Note: the PDK is modified. The flow below ran on ASAP7 with modified .lib files, in which the cells' delays, pin capacitances and power were randomly rescaled. The results are therefore not those of the original ASAP7. The other PDK files (.lef, .gds, wire RC) are unchanged.

==> src/rtl/exception_flush_controller.sv <==
// Pipeline recovery sequencer: flush all stages, then redirect fetch.
// Optional interrupt source enabled by EXCEPTION_FLUSH_INTERRUPT_EN.
module exception_flush_controller #(
  parameter logic [31:0] EXCEPTION_VECTOR = 32'hBFC00380,
  parameter int          FLUSH_CYCLES     = 2
) (
  input  logic        clock,
  input  logic        reset,
  input  logic        wb_exception_valid,
  input  logic        wb_eret,
  input  logic [31:0] cp0_epc,
`ifdef EXCEPTION_FLUSH_INTERRUPT_EN
  input  logic        interrupt_pending,
  output logic        interrupt_ack,
`endif
  output logic        flush,
  output logic        redirect_valid,
  output logic [31:0] redirect_target,
  input  logic        if_accept,
  output logic        busy
);

  typedef enum logic [1:0] {
    IDLE,
    FLUSH,
    REDIRECT
  } state_e;

  localparam logic [3:0] CNT_INIT = 4'(FLUSH_CYCLES - 1);

  state_e      state_q, state_d;
  logic [3:0]  counter_q, counter_d;
  logic [31:0] target_q, target_d;
`ifdef EXCEPTION_FLUSH_INTERRUPT_EN
  logic        ack_q, ack_d;
`endif

  always_comb begin
    state_d   = state_q;
    counter_d = counter_q;
    target_d  = target_q;
`ifdef EXCEPTION_FLUSH_INTERRUPT_EN
    ack_d     = 1'b0;
`endif
    unique case (state_q)
      IDLE: begin
        if (wb_exception_valid) begin
          target_d  = EXCEPTION_VECTOR;
          counter_d = CNT_INIT;
          state_d   = FLUSH;
        end else if (wb_eret) begin
          target_d  = cp0_epc;
          counter_d = CNT_INIT;
          state_d   = FLUSH;
`ifdef EXCEPTION_FLUSH_INTERRUPT_EN
        end else if (interrupt_pending) begin
          target_d  = EXCEPTION_VECTOR;
          counter_d = CNT_INIT;
          ack_d     = 1'b1;
          state_d   = FLUSH;
`endif
        end
      end
      FLUSH: begin
        if (counter_q != 4'd0) begin
          counter_d = counter_q - 4'd1;
        end else begin
          state_d = REDIRECT;
        end
      end
      REDIRECT: begin
        if (if_accept) begin
          state_d = IDLE;
        end
      end
      default: state_d = IDLE;
    endcase
  end

  always_ff @(posedge clock) begin
    if (!reset) begin
      state_q   <= IDLE;
      counter_q <= 4'd0;
      target_q  <= 32'd0;
`ifdef EXCEPTION_FLUSH_INTERRUPT_EN
      ack_q     <= 1'b0;
`endif
    end else begin
      state_q   <= state_d;
      counter_q <= counter_d;
      target_q  <= target_d;
`ifdef EXCEPTION_FLUSH_INTERRUPT_EN
      ack_q     <= ack_d;
`endif
    end
  end

  // Outputs decode from state only; no input reaches them combinationally.
  assign flush           = (state_q == FLUSH);
  assign redirect_valid  = (state_q == REDIRECT);
  assign redirect_target = redirect_valid ? target_q : 32'd0;
  assign busy            = (state_q != IDLE);
`ifdef EXCEPTION_FLUSH_INTERRUPT_EN
  assign interrupt_ack   = ack_q;
`endif

endmodule

==> config.mk <==
export PLATFORM = asap7
export DESIGN_NAME = exception_flush_controller
export DESIGN_NICKNAME = d
export VERILOG_FILES = /design/src/rtl/exception_flush_controller.sv
export SDC_FILE = /design/constraint.sdc
export NUM_CORES = 1
export LEC_CHECK = 0
export ABC_AREA = 1
export BC_NLDM_LIB_FILES = /design/modified/asap7sc7p5t_AO_RVT_FF_nldm_211120.lib /design/modified/asap7sc7p5t_INVBUF_RVT_FF_nldm_220122.lib /design/modified/asap7sc7p5t_OA_RVT_FF_nldm_211120.lib /design/modified/asap7sc7p5t_SIMPLE_RVT_FF_nldm_211120.lib /design/modified/asap7sc7p5t_SEQ_RVT_FF_nldm_220123.lib
export BUFFER_PORTS_ARGS = -buffer_cell BUFx2_ASAP7_75t_R
export CELL_PAD_IN_SITES_DETAIL_PLACEMENT = 0
export CELL_PAD_IN_SITES_GLOBAL_PLACEMENT = 2
export CORE_UTILIZATION = 25
export CORNER = BC
export CTS_BUF_LIST = BUFx4_ASAP7_75t_R BUFx8_ASAP7_75t_R
export DETAILED_ROUTE_END_ITERATION = 8
export GPL_TIMING_DRIVEN = 0
export HOLD_SLACK_MARGIN = 15.0
export PLACE_DENSITY = 0.63
export SLEW_MARGIN = 20
export SYNTH_ARGS = -nofsm -noshare
export SYNTH_HDL_FRONTEND = slang
export SYNTH_SLANG_ARGS = --single-unit
==> constraint.sdc <==
# times in ps, capacitances in fF
create_clock -name clock -period 510 [get_ports clock]
set_input_delay 102 -clock clock [delete_from_list [all_inputs] [get_ports clock]]
set_output_delay 102 -clock clock [all_outputs]
set_load 1 [all_outputs]
==> asap7_excerpts/config.mk <==
# Some lines of asap7/config.mk
# A value set with ?= is a default, which the design's own settings replace.
export DONT_USE_CELLS          = *x1p*_ASAP7* *xp*_ASAP7*
export DONT_USE_CELLS          += SDF* ICG*
export MIN_ROUTING_LAYER       ?= M2
export MIN_CLK_ROUTING_LAYER   ?= M4
export MAX_ROUTING_LAYER       ?= M7
==> asap7_excerpts/tech.lef <==
# Some lines of asap7/lef/asap7_tech_1x_201209.lef
LAYER M1
  TYPE ROUTING ;
  DIRECTION VERTICAL ;
  PITCH 0.036 ;
  WIDTH 0.018 ;
END M1
LAYER M2
  TYPE ROUTING ;
  DIRECTION HORIZONTAL ;
  WIDTH 0.018 ;
  PITCH 0.045 0.036 ;
END M2
LAYER M3
  TYPE ROUTING ;
  DIRECTION VERTICAL ;
  PITCH 0.036 ;
  WIDTH 0.018 ;
END M3
LAYER M4
  TYPE ROUTING ;
  DIRECTION HORIZONTAL ;
  PITCH 0.048 ;
  WIDTH 0.024 ;
END M4
LAYER M5
  TYPE ROUTING ;
  DIRECTION VERTICAL ;
  PITCH 0.048 ;
  WIDTH 0.024 ;
END M5
LAYER M6
  TYPE ROUTING ;
  DIRECTION HORIZONTAL ;
  PITCH 0.064 ;
  WIDTH 0.032 ;
END M6
LAYER M7
  TYPE ROUTING ;
  DIRECTION VERTICAL ;
  PITCH 0.064 ;
  WIDTH 0.032 ;
  TYPE ROUTING ;
  DIRECTION VERTICAL ;
END M7
# Some lines of asap7/lef/asap7sc7p5t_28_R_1x_220121a.lef
SITE asap7sc7p5t
  CLASS CORE ;
  SIZE 0.054 BY 0.270 ;
END asap7sc7p5t
==> asap7_excerpts/setRC.tcl <==
# Some lines of asap7/setRC.tcl
# Resistance in kohm and capacitance in fF, per um of wire. Final timing uses extracted values instead.
set_layer_rc -layer M2 -resistance 4.62311E-02 -capacitance 1.84542E-01
set_layer_rc -layer M3 -resistance 3.63251E-02 -capacitance 1.53955E-01
set_layer_rc -layer M4 -resistance 2.03083E-02 -capacitance 1.89434E-01
set_layer_rc -layer M5 -resistance 1.93005E-02 -capacitance 1.71593E-01
set_layer_rc -layer M6 -resistance 1.18619E-02 -capacitance 1.76146E-01
set_layer_rc -layer M7 -resistance 1.25311E-02 -capacitance 1.47030E-01
set_wire_rc -signal -resistance 3.23151E-02 -capacitance 1.73323E-01
set_wire_rc -clock -resistance 5.13971E-02 -capacitance 1.44549E-01
==> asap7_excerpts/modified/cells.lib <==
/* modified .lib: these are not the original PDK's values */
/* Excerpt of the modified library that the flow read. It holds, for a selection of cell families,
   the type with the most total area after synthesis of run 1. It also covers part of the worst
   setup path after synthesis of run 1. Delay tables are given for some arcs of that path, cut to
   the rows and columns near its slews and loads. The other tables are samples, cut to their first
   index points. Units and nominal conditions, the same in each file, are given once. Other cells,
   attributes and tables are omitted. */
/* /design/modified/asap7sc7p5t_AO_RVT_FF_nldm_211120.lib (modified) */
library (asap7sc7p5t_AO_RVT_FF_nldm_211120) {
  delay_model : table_lookup;
  capacitive_load_unit (1,ff);
  leakage_power_unit : "1pW";
  time_unit : "1ps";
  voltage_unit : "1V";
  nom_voltage : 0.77;
  lu_table_template (delay_template_7x7_x1) {
    variable_1 : input_net_transition;
    variable_2 : total_output_net_capacitance;
  }
  cell (AO21x1_ASAP7_75t_R) {
    area : 0.08748;
    leakage_power () {
      value : 143.526;
    }
    pin (Y) {
      direction : output;
      function : "(A1 * A2) + (B)";
      timing () {
        related_pin : "A1";
        timing_sense : positive_unate;
        timing_type : combinational;
        cell_rise (delay_template_7x7_x1) {
          index_1 ("5, 10, 20");
          index_2 ("0.72, 1.44");
          values ( \
            "12.1824, 14.4298", \
            "13.0499, 15.3009", \
            "14.4861, 16.7783" \
          );
        }
      }
    }
    pin (A1) {
      direction : input;
      capacitance : 0.527007;
    }
    pin (A2) {
      direction : input;
      capacitance : 0.539047;
    }
    pin (B) {
      direction : input;
      capacitance : 0.539294;
    }
  }
}
/* /design/modified/asap7sc7p5t_INVBUF_RVT_FF_nldm_220122.lib (modified) */
library (asap7sc7p5t_INVBUF_RVT_FF_nldm_211120) {
  lu_table_template (delay_template_7x7_x1) {
    variable_1 : input_net_transition;
    variable_2 : total_output_net_capacitance;
  }
  cell (BUFx2_ASAP7_75t_R) {
    area : 0.0729;
    leakage_power () {
      value : 73.062;
    }
    pin (Y) {
      direction : output;
      function : "A";
      timing () {
        related_pin : "A";
        timing_sense : positive_unate;
        timing_type : combinational;
        cell_rise (delay_template_7x7_x1) {
          index_1 ("20, 40");
          index_2 ("5.76, 11.52");
          values ( \
            "29.6017, 39.3761", \
            "34.3863, 44.254" \
          );
        }
      }
    }
    pin (A) {
      direction : input;
      capacitance : 0.565501;
    }
  }
  cell (INVx1_ASAP7_75t_R) {
    area : 0.04374;
    leakage_power () {
      value : 37.8348;
    }
    pin (Y) {
      direction : output;
      function : "!A";
      timing () {
        related_pin : "A";
        timing_sense : negative_unate;
        timing_type : combinational;
        cell_rise (delay_template_7x7_x1) {
          index_1 ("20, 40");
          index_2 ("2.88, 5.76");
          values ( \
            "19.4499, 28.6503", \
            "25.9432, 37.0364" \
          );
        }
      }
    }
    pin (A) {
      direction : input;
      capacitance : 0.64953;
    }
  }
}
/* /design/modified/asap7sc7p5t_OA_RVT_FF_nldm_211120.lib (modified) */
library (asap7sc7p5t_OA_RVT_FF_nldm_211120) {
  lu_table_template (delay_template_7x7_x1) {
    variable_1 : input_net_transition;
    variable_2 : total_output_net_capacitance;
  }
  power_lut_template (power_template_7x7_x1) {
    variable_1 : input_transition_time;
    variable_2 : total_output_net_capacitance;
  }
  cell (OA21x2_ASAP7_75t_R) {
    area : 0.10206;
    leakage_power () {
      value : 168.118;
    }
    pin (Y) {
      direction : output;
      function : "(A1 * B) + (A2 * B)";
      timing () {
        related_pin : "A1";
        timing_sense : positive_unate;
        timing_type : combinational;
        cell_rise (delay_template_7x7_x1) {
          index_1 ("5, 10, 20");
          index_2 ("1.44, 2.88, 5.76");
          values ( \
            "15.4645, 17.9666, 22.2526", \
            "16.9095, 19.4122, 23.6948", \
            "19.68, 22.1569, 26.4308" \
          );
        }
      }
      internal_power () {
        related_pin : "B";
        when : "(!A1 * A2)";
        rise_power (power_template_7x7_x1) {
          index_1 ("5, 10");
          index_2 ("1.44, 2.88, 5.76");
          values ( \
            "0.227733, 0.238272, 0.250016", \
            "0.221545, 0.231384, 0.243753" \
          );
        }
      }
    }
    pin (A1) {
      direction : input;
      capacitance : 0.476135;
    }
    pin (A2) {
      direction : input;
      capacitance : 0.499337;
    }
    pin (B) {
      direction : input;
      capacitance : 0.489967;
    }
  }
}
/* /design/modified/asap7sc7p5t_SIMPLE_RVT_FF_nldm_211120.lib (modified) */
library (asap7sc7p5t_SIMPLE_RVT_FF_nldm_250407) {
  lu_table_template (delay_template_7x7) {
    variable_1 : input_net_transition;
    variable_2 : total_output_net_capacitance;
  }
  power_lut_template (power_template_7x7) {
    variable_1 : input_transition_time;
    variable_2 : total_output_net_capacitance;
  }
  cell (AND3x1_ASAP7_75t_R) {
    area : 0.08748;
    cell_leakage_power : 87.6959;
    leakage_power () {
      value : 87.6959;
    }
    pin (Y) {
      direction : output;
      function : "(A * B * C)";
      timing () {
        related_pin : "A";
        timing_sense : positive_unate;
        timing_type : combinational;
        cell_rise (delay_template_7x7) {
          index_1 ("10, 20, 40, 80");
          index_2 ("0.72, 1.44");
          values ( \
            "23.0259, 26.4726", \
            "26.396, 29.8608", \
            "30.9355, 34.435", \
            "37.3654, 40.901" \
          );
        }
      }
      internal_power () {
        related_pin : "C";
        rise_power (power_template_7x7) {
          index_1 ("5, 10, 20");
          index_2 ("0.72, 1.44, 2.88");
          values ( \
            "0.369367, 0.379398, 0.391503", \
            "0.358476, 0.368399, 0.380541", \
            "0.348371, 0.354862, 0.365678" \
          );
        }
      }
    }
    pin (A) {
      direction : input;
      capacitance : 0.633722;
    }
    pin (B) {
      direction : input;
      capacitance : 0.594074;
    }
    pin (C) {
      direction : input;
      capacitance : 0.626054;
    }
  }
  cell (NAND3x1_ASAP7_75t_R) {
    area : 0.16038;
    cell_leakage_power : 126.629;
    leakage_power () {
      value : 126.629;
    }
    pin (Y) {
      direction : output;
      function : "(!A) + (!B) + (!C)";
      timing () {
        related_pin : "A";
        timing_sense : negative_unate;
        timing_type : combinational;
        cell_rise (delay_template_7x7) {
          index_1 ("5, 10, 20");
          index_2 ("0.72, 1.44");
          values ( \
            "8.41294, 10.9584", \
            "10.3002, 12.7845", \
            "13.2064, 16.3629" \
          );
        }
      }
    }
    pin (A) {
      direction : input;
      capacitance : 1.4633;
    }
    pin (B) {
      direction : input;
      capacitance : 1.42342;
    }
    pin (C) {
      direction : input;
      capacitance : 1.37341;
    }
  }
  cell (NOR2x1_ASAP7_75t_R) {
    area : 0.08748;
    cell_leakage_power : 64.2221;
    leakage_power () {
      value : 64.2221;
    }
    pin (Y) {
      direction : output;
      function : "(!A * !B)";
      timing () {
        related_pin : "A";
        timing_sense : negative_unate;
        timing_type : combinational;
        cell_rise (delay_template_7x7) {
          index_1 ("5, 10, 20");
          index_2 ("0.72, 1.44");
          values ( \
            "8.64918, 11.0573", \
            "10.2028, 12.6877", \
            "12.2043, 15.167" \
          );
        }
      }
    }
    pin (A) {
      direction : input;
      capacitance : 1.15481;
    }
    pin (B) {
      direction : input;
      capacitance : 1.17044;
    }
  }
}
/* /design/modified/asap7sc7p5t_SEQ_RVT_FF_nldm_220123.lib (modified) */
library (asap7sc7p5t_SEQ_RVT_FF_nldm_220123) {
  lu_table_template (delay_template_7x7) {
    variable_1 : input_net_transition;
    variable_2 : total_output_net_capacitance;
  }
  power_lut_template (passive_power_template_7x1) {
    variable_1 : input_transition_time;
  }
  cell (DFFHQNx1_ASAP7_75t_R) {
    area : 0.2916;
    leakage_power () {
      value : 161.247;
    }
    pin (QN) {
      direction : output;
      function : "IQN";
      timing () {
        related_pin : "CLK";
        timing_sense : non_unate;
        timing_type : rising_edge;
        cell_fall (delay_template_7x7) {
          index_1 ("5, 10");
          index_2 ("2.88, 5.76, 11.52");
          values ( \
            "34.0837, 41.3489, 53.4665", \
            "35.3379, 42.6023, 54.7079" \
          );
        }
      }
    }
    pin (CLK) {
      direction : input;
      capacitance : 0.401948;
      internal_power () {
        when : "(!D * !QN)";
        fall_power (passive_power_template_7x1) {
          index_1 ("5, 10");
          values ( \
            "0.642345, 0.63716" \
          );
        }
      }
    }
    pin (D) {
      direction : input;
      capacitance : 0.478439;
    }
    ff (IQN,IQNN) {
      clocked_on : "CLK";
      next_state : "!D";
    }
  }
}
The following results are with the modified .lib, not the original.
# Yosys cells after proc, flatten, opt, wreduce, memory -nomap -nowiden
# Cells that the tools add are included.
op_classes:
  add_sub_neg: 1
  eq_ne: 6
  n_mux: 12
  n_reduce_logical: 8
ops:
  columns: ["cell", "count"]
  rows:
  - ["$mux W32", 3]
  - ["$mux W4", 3]
  - ["$mux W2", 4]
  - ["$pmux W4 S2", 1]
  - ["$pmux W2 S3", 1]
  - ["$reduce_and A3 Y1", 2]
  - ["$reduce_bool A2 Y1", 3]
  - ["$ne A2 B1 Y1 const B", 2]
  - ["$reduce_bool A4 Y1", 1]
  - ["$sub A4 B1 Y4 const B", 1]
  - ["$ne A3 B3 Y1 const B", 1]
  - ["$eq A2 B1 Y1 const B", 1]
  - ["$eq A2 B2 Y1 const B", 1]
  - ["$logic_not A2 Y1", 1]
  - ["$ne A2 B2 Y1 const B", 1]
  - ["$reduce_and A2 Y1", 1]
word_totals:
  ff_bits: 38
  input_bits: 37
  output_inout_bits: 35
  elab_cells: 30

# Longest topological paths before layout
# Gate-level depths: netlist of run 1.
depth:
  depth_word: 3
  depth_mapped: 8
  ltp_nobuf: 7

# Least setup slack after synthesis of run 1
# OpenSTA, ideal clock, no wires.
synth_timing:
  path_type: "reg-to-output"
  start: "register state_q[1]"
  end: "output port redirect_target[19]"
  t_arrival_ps: 126.4
  t_required_ps: 408.0
  path_slack_ps: 281.6
  path_stages_with_launch: 4
  n_path_buf: 1
  path_cell_list: "DFFHQNx1 INVx1 BUFx2 AND3x1"
synth_via:
  elab_chain_cells: 2
synth_lines:
  columns: ["item", "line", "rtl"]
  rows:
  - ["from (decl)", "31", "state_e state_q, state_d;"]
  - ["from (signal assigned)", "89", "state_q <= state_d;"]
  - ["$eq A2 B2 Y1", "100", "assign redirect_valid = (state_q == REDIRECT);"]
  - ["$mux W32", "101", "assign redirect_target = redirect_valid ? target_q : 32'd0;"]
  - ["to (decl)", "18", "output logic [31:0] redirect_target,"]
# No other way between the ends.

# Worst setup path after layout of run 1
layout_timing:
  start: "register state_q[1]"
  end: "output port redirect_target[3]"
# The elaborated chain is that of the path after synthesis.

# Use of the excerpt's cells after synthesis of run 1
synth_cell_usage:
  columns: ["lib_cell", "count", "total_area_um2"]
  rows:
  - ["DFFHQNx1", 38, 11.081]
  - ["OA21x2", 44, 4.491]
  - ["AND3x1", 32, 2.799]
  - ["AO21x1", 24, 2.100]
  - ["INVx1", 43, 1.881]
  - ["NOR2x1", 16, 1.400]
  - ["BUFx2", 12, 0.875]
  - ["NAND3x1", 4, 0.642]
  - ["types not in the excerpt (13)", 53, 6.226]
  - ["total", 266, 31.493]

# Cell delays on the worst setup path before layout of run 1
# OpenSTA, ideal clock, no wires.
synth_path_start:
  path_type: "reg-to-output"
  launch_clk_at_ps: 0.0
synth_arcs:
  columns: ["lib_cell", "pins", "edge_in_out", "input_transition_ps", "fanout", "load_cap_fF", "arc_delay_ps"]
  rows:
  - ["DFFHQNx1", "CLK to QN", "rise to fall", 0.0, 4, 6.00, 40.6]
  - ["INVx1", "A to Y", "fall to rise", 32.2, 5, 2.88, 23.4]
  - ["BUFx2", "A to Y", "rise to rise", 29.7, 10, 6.33, 32.9]
  - ["AND3x1", "A to Y", "rise to rise", 27.8, 1, 1.00, 29.5]
synth_capture:
  t_arrival_ps: 126.4
  t_required_ps: 408.0
  path_slack_ps: 281.6

The following results are with the modified .lib, not the original.
==> results of run 1 <==
report_power, final:
| part | switching, mW | internal, mW | total [mW] |
|---|---|---|---|
| registers | 0.00881 | 0.122 | 0.131 |
| logic | 0.0686 | 0.0685 | 0.137 |
| clock network | 0.0310 | 0.0284 | 0.0593 |
| total | 0.108 | 0.219 | 0.327 |
routing by layer:
layer / global-route usage / vias up / part of all wire
M3: 0.1063 / 97 / 0.46
M2: 0.1277 / 1260 / 0.43
M6: 0 / 0 / 0
M1: - / 1001 / -
M7: 0 / - / 0
M4: 0.01808 / 56 / 0.046
M5: 0.02718 / 0 / 0.065
cells by family after synthesis:
group,synth area share
and+or+nand+nor,0.2704
AOI/OAI and AO/OA,0.2509
buffers and inverters,0.1269
DFF,0.3519
worst register-to-register path: stages, from the launching register on:
cell and delay [ps]:
DFFHQNx1_ASAP7_75t_R 45, NAND2x2_ASAP7_75t_R 23, NOR2x2_ASAP7_75t_R 17, INVx2_ASAP7_75t_R 18, BUFx3_ASAP7_75t_R 32, AO21x1_ASAP7_75t_R 18, AND2x4_ASAP7_75t_R 18
metrics by stage:
step                power [mW]  worst slack (ps)  hold slack (ps)
floorplan               0.2501             281.6            32.31
global placement        0.2732             246.7            34.04
detailed placement      0.2735             245.1            33.94
CTS                     0.3321             187.1            34.51
global route            0.3429             179.9            36.53
finish                  0.3274             189.9            34.64
cell usage after synthesis:
library cell,n
BUFx6f_ASAP7_75t_R,4
NOR2x1_ASAP7_75t_R,16
INVx3_ASAP7_75t_R,1
OAI21x1_ASAP7_75t_R,4
NAND2x1_ASAP7_75t_R,6
INVx2_ASAP7_75t_R,3
INVx1_ASAP7_75t_R,43
DFFHQNx1_ASAP7_75t_R,38
BUFx2_ASAP7_75t_R,12
AND3x1_ASAP7_75t_R,32
AOI22x1_ASAP7_75t_R,1
NAND3x1_ASAP7_75t_R,4
OA21x2_ASAP7_75t_R,44
AO21x1_ASAP7_75t_R,24
BUFx3_ASAP7_75t_R,2
AND2x4_ASAP7_75t_R,14
AOI21x1_ASAP7_75t_R,6
BUFx4f_ASAP7_75t_R,2
NAND2x2_ASAP7_75t_R,2
NOR2x2_ASAP7_75t_R,2
AND2x2_ASAP7_75t_R,6
worst max path at each step:
stage | start | end | slack [ps] | cells after the start
after floorplan | state_q[1]$_SDFFE_PN0P_ | redirect_target[19] | 282 | 3
after global placement | state_q[1]$_SDFFE_PN0P_ | redirect_target[22] | 247 | 4
after detailed placement | state_q[1]$_SDFFE_PN0P_ | redirect_target[7] | 245 | 4
after CTS | state_q[1]$_SDFFE_PN0P_ | redirect_target[7] | 187 | 4
after global routing | state_q[1]$_SDFFE_PN0P_ | redirect_target[22] | 180 | 4
final | state_q[1]$_SDFFE_PN0P_ | redirect_target[3] | 190 | 4
registers in the layout (all words and copies together) (netlist names):
register	cells
target_q	32
state_q	2
counter_q	4
cell type report:
class	count	area, sq um
fillers	639	83.97
repair buffers	71	5.176
plain buffers	20	1.866
inverters	47	2.129
well taps	82	2.391
multi-input cells	161	16.42
flip-flops and latches	38	11.08
clock buffers	7	0.7144
==> results.cfg, run 1 <==
[run_status]
outcome = complete, no violations

[power_and_ir_drop]
power_leakage_nw = 28.73
peakVddDrop_v = 0.001997
power_density_mw_per_mm2 = 8231

[setup_path]
cp-start-kind = flop
cp.arrival_ps = 218
cp_common_cell = BUFx2_ASAP7_75t_R
worst_path_largest_cell_delay_ps = 45
path_buf_inv = 3
setup.reg_to_reg.worst_slack_ps = 333
cp_top_delay_family = buffers and inverters
crit_path_max_fanout = 10
cp_data_required_time_ps = 408
r2r_end = target_q[3]$_SDFFE_PN0P_
element_type_at_the_critical_path_end = primary output
sequence_of_cells_on_the_critical_path = INVx1, BUFx2, AND3x1, BUFx2
timing.reg2reg.worst_path_depth = 6
path_class = flop to primary output
cp_slowest_cell = DFFHQNx1_ASAP7_75t_R
regToRegStartpoint = state_q[1]$_SDFFE_PN0P_

[worst_hold_path]
min_path_cells = 1
min-delay-path-class = flop to flop
hold_path_startpoint = counter_q[0]$_SDFFE_PN0P_
hold-path-endpoint = counter_q[0]$_SDFFE_PN0P_

[timing]
fin_clk_skew_ps = 2.566
hold_violations = 0
tightestPinTransition_ps = 54.16
timing_max_transition_violations_final = 0
setup_tns_ps = 0
count_of_final_setup_violators = 0
maxClockFrequency_mhz = 3124
slew_headroom = 0.8308
rsz_0062_raised_after_global_routing = no
final.period_utilization = 0.6276
finalCriticalPeriod_ps = 320.1

[synthesis]
warnings_synthesis = 1
synthCells = 266
number_of_distinct_standard_cells_referenced_by_the_synthesized_netlist = 21
yosys_top_cell_area_share = 0.3519
post-synth-top-area-cell = DFFHQNx1_ASAP7_75t_R
syn-num-nets = 303
yosysSeqAreaShare = 0.3519
post_synth.cell_area_avg_sq_um = 0.1184
synth_area_sq_um = 31.49
synth_seq_cells = 38
post_synth_main_area_contributors = DFFHQNx1_ASAP7_75t_R 35%, OA21x2_ASAP7_75t_R 14%, AND3x1_ASAP7_75t_R 8.9%, AO21x1_ASAP7_75t_R 6.7%, AND2x4_ASAP7_75t_R 6.5%

[clock_tree]
clkSlewWorstSetupHoldPaths_ps = 18
tritoncts_clock_tree = built
cts.path.max_buffers = 2
root_buffer = BUFx4_ASAP7_75t_R
cts-resized-gates = 0
tritoncts.num_buffers = 5
cts.htree.levels = 2
setup_fix_buffers_added_after_clock_tree_synthesis = 0
clk-insertion-delay-late_ps = 52
clock_sinks = 38
ctsHoldBuffers = 0

[finish]
post-route-util = 0.3214
finish.net_count = 381
area_growth_syn_to_layout_pct = 26.30
mostFrequentLayoutCells = 83 x BUFx2_ASAP7_75t_R, 44 x OA21x2_ASAP7_75t_R, 43 x INVx1_ASAP7_75t_R
layout-drive-gt1-share = 0.4942
final_cells = 426
fin_area_sq_um = 39.77
final_common_cell = BUFx2_ASAP7_75t_R
antenna_cells = 0

[die]
design.portCount = 72
placement_rows = 41
fp.dieW_um = 13.22
core_area_sq_um = 123.7
fp.dieArea_sq_um = 174.8
floorplan.initialDensity = 0.2545
die_y_um = 13.22

[grt]
grt_max_degree = 11
grt_pass1_wl_um = 1230
global_route.overflow_total = 0
grt.total_usage = 0.05665
first_global_vias = 2460

[route]
drc = 0
route.final.wire_length_um = 786
vias = 2414
drt_iter0_drc = 14
m2_length_um = 335
drtAntennaViolNets = 0
wl_per_cell_um = 1.845
routed-wl-m4_um = 36
vias_per_cell = 5.667
detailedRoute.firstPassIterationCount = 3
m3_routed_wl_um = 362

[placement]
numPlacedInstances = 419
dpl.hpwl_um = 580.9
postPlaceCellArea_sq_um = 39.06
place.port_buffers = 71
routability_congestion_estimate = 0.4998

[flow_run]
drv.max_cap_violation_count = 0
Note: power is estimated with default switching activity, not from simulation.
==> run 2, diff against run 1 <==
- PLACE_DENSITY: 0.63 -> 0.65
- clock period: 510 -> 290 ps (I/O delays scaled with it)
The following results are with the modified .lib, not the original.
==> results.cfg, run 2 (synthesis gave the netlist of run 1 again) <==
[setup_path]
regToRegStartpoint = state_q[1]$_SDFFE_PN0P_
cp_common_cell = BUFx2_ASAP7_75t_R
r2r_end = target_q[4]$_SDFFE_PN0P_
cp-start-kind = flop
setup.worst_path.start = state_q[1]$_SDFFE_PN0P_
setup.reg_to_reg.worst_slack_ps = 111
element_type_at_the_critical_path_end = primary output
cp.arrival_ps = 216
endpoint = redirect_target[6]
path_class = flop to primary output
sequence_of_cells_on_the_critical_path = INVx1, BUFx2, AND3x1, BUFx2
cp_data_required_time_ps = 232
timing.reg2reg.worst_path_depth = 6
crit_path_max_fanout = 10
worst_path_largest_cell_delay_ps = 45
cp_slowest_cell = DFFHQNx1_ASAP7_75t_R

[grt]
grt.total_usage = 0.05605
grt_max_degree = 11
global_route.overflow_total = 0
grt_pass1_wl_um = 1223
first_global_vias = 2504

[clock_tree]
clkSlewWorstSetupHoldPaths_ps = 19
cts.path.max_buffers = 2
cts-resized-gates = 0
clock_sinks = 38
ctsHoldBuffers = 0
tritoncts.num_buffers = 5
root_buffer = BUFx4_ASAP7_75t_R
clk-insertion-delay-late_ps = 53
setup_fix_buffers_added_after_clock_tree_synthesis = 0
cts.htree.levels = 2
tritoncts_clock_tree = built

[finish]
flip_flop_and_latch_area_sq_um = 11.08
post-route-util = 0.3214
multi_input_comb_area_sq_um = 16.42
antenna_cells = 0
largest_registers = target_q (32), counter_q (4), state_q (2)
final_common_cell = BUFx2_ASAP7_75t_R
layout-drive-gt1-share = 0.4942
mostFrequentLayoutCells = 83 x BUFx2_ASAP7_75t_R, 44 x OA21x2_ASAP7_75t_R, 43 x INVx1_ASAP7_75t_R
area_growth_syn_to_layout_pct = 26.30
max_flop_register = target_q
finish.net_count = 381
layout.filler_cells = 707
largest_reg_flops = 32

[route]
routed-wl-m4_um = 41
detailedRoute.firstPassIterationCount = 2
route.final.wire_length_um = 781
m3_routed_wl_um = 361
wl_per_cell_um = 1.833
drc = 0
vias = 2384
m2_length_um = 331
drtAntennaViolNets = 0
vias_per_cell = 5.596
drt_iter0_drc = 8

[power_and_ir_drop]
design_power_total_uw = 577.7
power_density_mw_per_mm2 = 14530
power_leakage_nw = 28.73
peakVddDrop_v = 0.003421

[timing]
tightestPinTransition_ps = 54.61
final.period_utilization = 0.9444
maxClockFrequency_mhz = 3651
setup_tns_ps = 0
fin_clk_skew_ps = 3.079
slew_headroom = 0.8294
timing_max_transition_violations_final = 0
rsz_0062_raised_after_global_routing = no
finalCriticalPeriod_ps = 273.9
hold_slack_ps = 35.11
count_of_final_setup_violators = 0
hold_violations = 0

[run_status]
outcome = complete, no violations

[die]
placement_rows = 41
design.portCount = 72
floorplan.initialDensity = 0.2545
core_area_sq_um = 123.7
die_y_um = 13.22
fp.dieArea_sq_um = 174.8
fp.dieW_um = 13.22

[placement]
routability_congestion_estimate = 0.4968
dpl.hpwl_um = 576.1
place.port_buffers = 71

[worst_hold_path]
min_path_cells = 1
min-delay-path-class = flop to flop

[flow_run]
drv.max_cap_violation_count = 0
run 2: final cells by class:
type,instances,share of cell area
Buffer,20,0.04692
Clock buffer,7,0.01796
Inverter,47,0.05352
Multi-Input combinational cell,161,0.4128
Sequential cell,38,0.2786
Tap cell,82,0.06012
Timing Repair Buffer,71,0.1301
run 2: stage by stage:
stage          instances  cell area, sq um  worst slack [ps]
2_1_floorplan        266             31.49             105.6
5_1_grt              426             39.77             6.741
6_report             426             39.77             16.11
4_1_cts              426             39.77             12.92
3_5_place_dp         419             39.06             70.94
3_3_place_gp         419             39.06             71.17
run 2: power breakdown:
part | leakage, nW | total [mW] | switching, mW | internal (mW)
Combinational | 21.7 | 0.242 | 0.121 | 0.120
Sequential | 6.55 | 0.230 | 0.0155 | 0.215
Clock | 0.448 | 0.106 | 0.0560 | 0.0499
run 2: critical path: cells and delay by family, from the launching register on:
family	cells	cell delay (ps)
flops	1	45
buf+inv	3	83
simple gates	1	33
run 2: how the worst min path moves through the flow:
stage | startpoint | end | slack (ps)
floorplan | counter_q[0]$_SDFFE_PN0P_ | counter_q[0]$_SDFFE_PN0P_ | 32
global placement | counter_q[0]$_SDFFE_PN0P_ | counter_q[0]$_SDFFE_PN0P_ | 34
detailed placement | counter_q[0]$_SDFFE_PN0P_ | counter_q[0]$_SDFFE_PN0P_ | 34
CTS | if_accept | state_q[1]$_SDFFE_PN0P_ | 35
global route | if_accept | state_q[1]$_SDFFE_PN0P_ | 34
finish | counter_q[0]$_SDFFE_PN0P_ | counter_q[0]$_SDFFE_PN0P_ | 35
run 2: routing by layer:
metal,up-vias,GRT usage,part of all wire
M1,1001,-,-
M2,1220,0.1225,0.42
M3,103,0.1084,0.46
M4,60,0.01831,0.052
M5,0,0.02648,0.059
M6,0,0,0
M7,-,0,0
==> run 3, diff against run 2 <==
- GPL_TIMING_DRIVEN: 0 -> 1
The following results are with the modified .lib, not the original.
==> results.cfg, run 3 (synthesis gave the netlist of run 1 again) <==
[finish]
post-route-util = 0.3114
final_common_cell = BUFx2_ASAP7_75t_R
flip_flop_and_latch_area_sq_um = 11.08
multi_input_comb_area_sq_um = 16.42
largest_reg_flops = 32
mostFrequentLayoutCells = 71 x BUFx2_ASAP7_75t_R, 44 x OA21x2_ASAP7_75t_R, 43 x INVx1_ASAP7_75t_R
antenna_cells = 0
fin_area_sq_um = 38.53
largest_registers = target_q (32), counter_q (4), state_q (2)
finish.net_count = 366
layout-drive-gt1-share = 0.4727
layout.filler_cells = 638
max_flop_register = target_q
area_growth_syn_to_layout_pct = 22.36

[flow_run]
drv.max_cap_violation_count = 0

[die]
design.portCount = 72
fp.dieW_um = 13.22
core_area_sq_um = 123.7
fp.dieArea_sq_um = 174.8
die_y_um = 13.22
placement_rows = 41
floorplan.initialDensity = 0.2545

[timing]
count_of_final_setup_violators = 0
finalCriticalPeriod_ps = 275.0
maxClockFrequency_mhz = 3636
final.period_utilization = 0.9484
slew_headroom = 0.6229
setup_tns_ps = 0
rsz_0062_raised_after_global_routing = no
timing_max_transition_violations_final = 0
fin_ws_ps = 14.97
hold_violations = 0
fin_clk_skew_ps = 2.918
tightestPinTransition_ps = 120.7

[clock_tree]
clock_sinks = 38
cts.path.max_buffers = 2
tritoncts.num_buffers = 5
cts-resized-gates = 0
tritoncts_clock_tree = built
root_buffer = BUFx4_ASAP7_75t_R
clk-insertion-delay-late_ps = 52
ctsHoldBuffers = 0
clkSlewWorstSetupHoldPaths_ps = 20
setup_fix_buffers_added_after_clock_tree_synthesis = 0
cts.htree.levels = 2

[setup_path]
cp_data_required_time_ps = 232
cp.arrival_ps = 217
path_class = flop to primary output
element_type_at_the_critical_path_end = primary output
crit_path_max_fanout = 32
cp-start-kind = flop
cp_slowest_cell = DFFHQNx1_ASAP7_75t_R
sequence_of_cells_on_the_critical_path = INVx1, BUFx3, AND3x1, BUFx2
cp_top_delay_family = buffers and inverters
worst_path_largest_cell_delay_ps = 46
path_buf_inv = 3

[grt]
grt_pass1_wl_um = 1166
first_global_vias = 2399
global_route.overflow_total = 0
grt_max_degree = 33
grt.total_usage = 0.05247

[route]
drt_iter0_drc = 65
vias_per_cell = 5.667
drtAntennaViolNets = 0
detailedRoute.firstPassIterationCount = 3
wl_per_cell_um = 1.767
m2_length_um = 307
dr.max_layer_used = M5
m3_routed_wl_um = 337
drc = 0
routed-wl-m4_um = 42
route.final.wire_length_um = 728
vias = 2335

[power_and_ir_drop]
peakVddDrop_v = 0.003367
power_leakage_nw = 27.97
power_density_mw_per_mm2 = 14780
design_power_total_uw = 569.5

[placement]
place.port_buffers = 71
post-place-ws_ps = 50.25
postPlaceCellArea_sq_um = 37.69
dpl.hpwl_um = 527.1
routability_congestion_estimate = 0.5003

[run_status]
outcome = complete, no violations

[worst_hold_path]
min-delay-path-class = flop to flop
-- run 3: cell types whose count changed in the layout (fill, tap and decap cells not counted), sizes merged --
cell	previous run	this run
BUF	98	83
INV	47	48
-- run 3: routing by layer --
metal,GRT usage,up-vias
M4,0.01763,52
M2,0.1161,1205
M7,0,-
M5,0.02156,0
M3,0.1023,106
M6,0,0
M1,-,972
-- run 3: power by group --
part / total, mW / leakage, nW / switching, mW / internal, mW
clock: 0.114 / 0.549 / 0.0575 / 0.0570
combinational: 0.220 / 20.9 / 0.110 / 0.109
sequential: 0.235 / 6.55 / 0.0204 / 0.215
total: 0.570 / 28.0 / 0.188 / 0.381
-- run 3: final timing paths --
check                                                from                        end  slack [ps]  cells past startpoint
worst min register to register  counter_q[0]$_SDFFE_PN0P_  counter_q[0]$_SDFFE_PN0P_          34                      1
worst max-delay path              state_q[1]$_SDFFE_PN0P_         redirect_target[2]          15                      4
worst max register to register    state_q[0]$_SDFFE_PN0P_  target_q[19]$_SDFFE_PN0P_          85                      5
worst min-delay path            counter_q[0]$_SDFFE_PN0P_  counter_q[0]$_SDFFE_PN0P_          34                      1
-- run 3: final cells by class --
type                            count  area share
Clock buffer                        7     0.02043
Clock inverter                      1    0.001513
Inverter                           47     0.05524
Multi-Input combinational cell    161      0.4260
Sequential cell                    38      0.2876
Tap cell                           82     0.06205
Timing Repair Buffer               76      0.1472
-- run 3: through the flow --
| step | hold WS [ps] | cells |
|---|---|---|
| final | 34.27 | 412 |
| after global routing | 35.81 | 412 |
| after CTS | 34.33 | 412 |
| after detailed placement | 34.10 | 404 |
| after global placement | 34.38 | 404 |
| after floorplan | 32.31 | 266 |
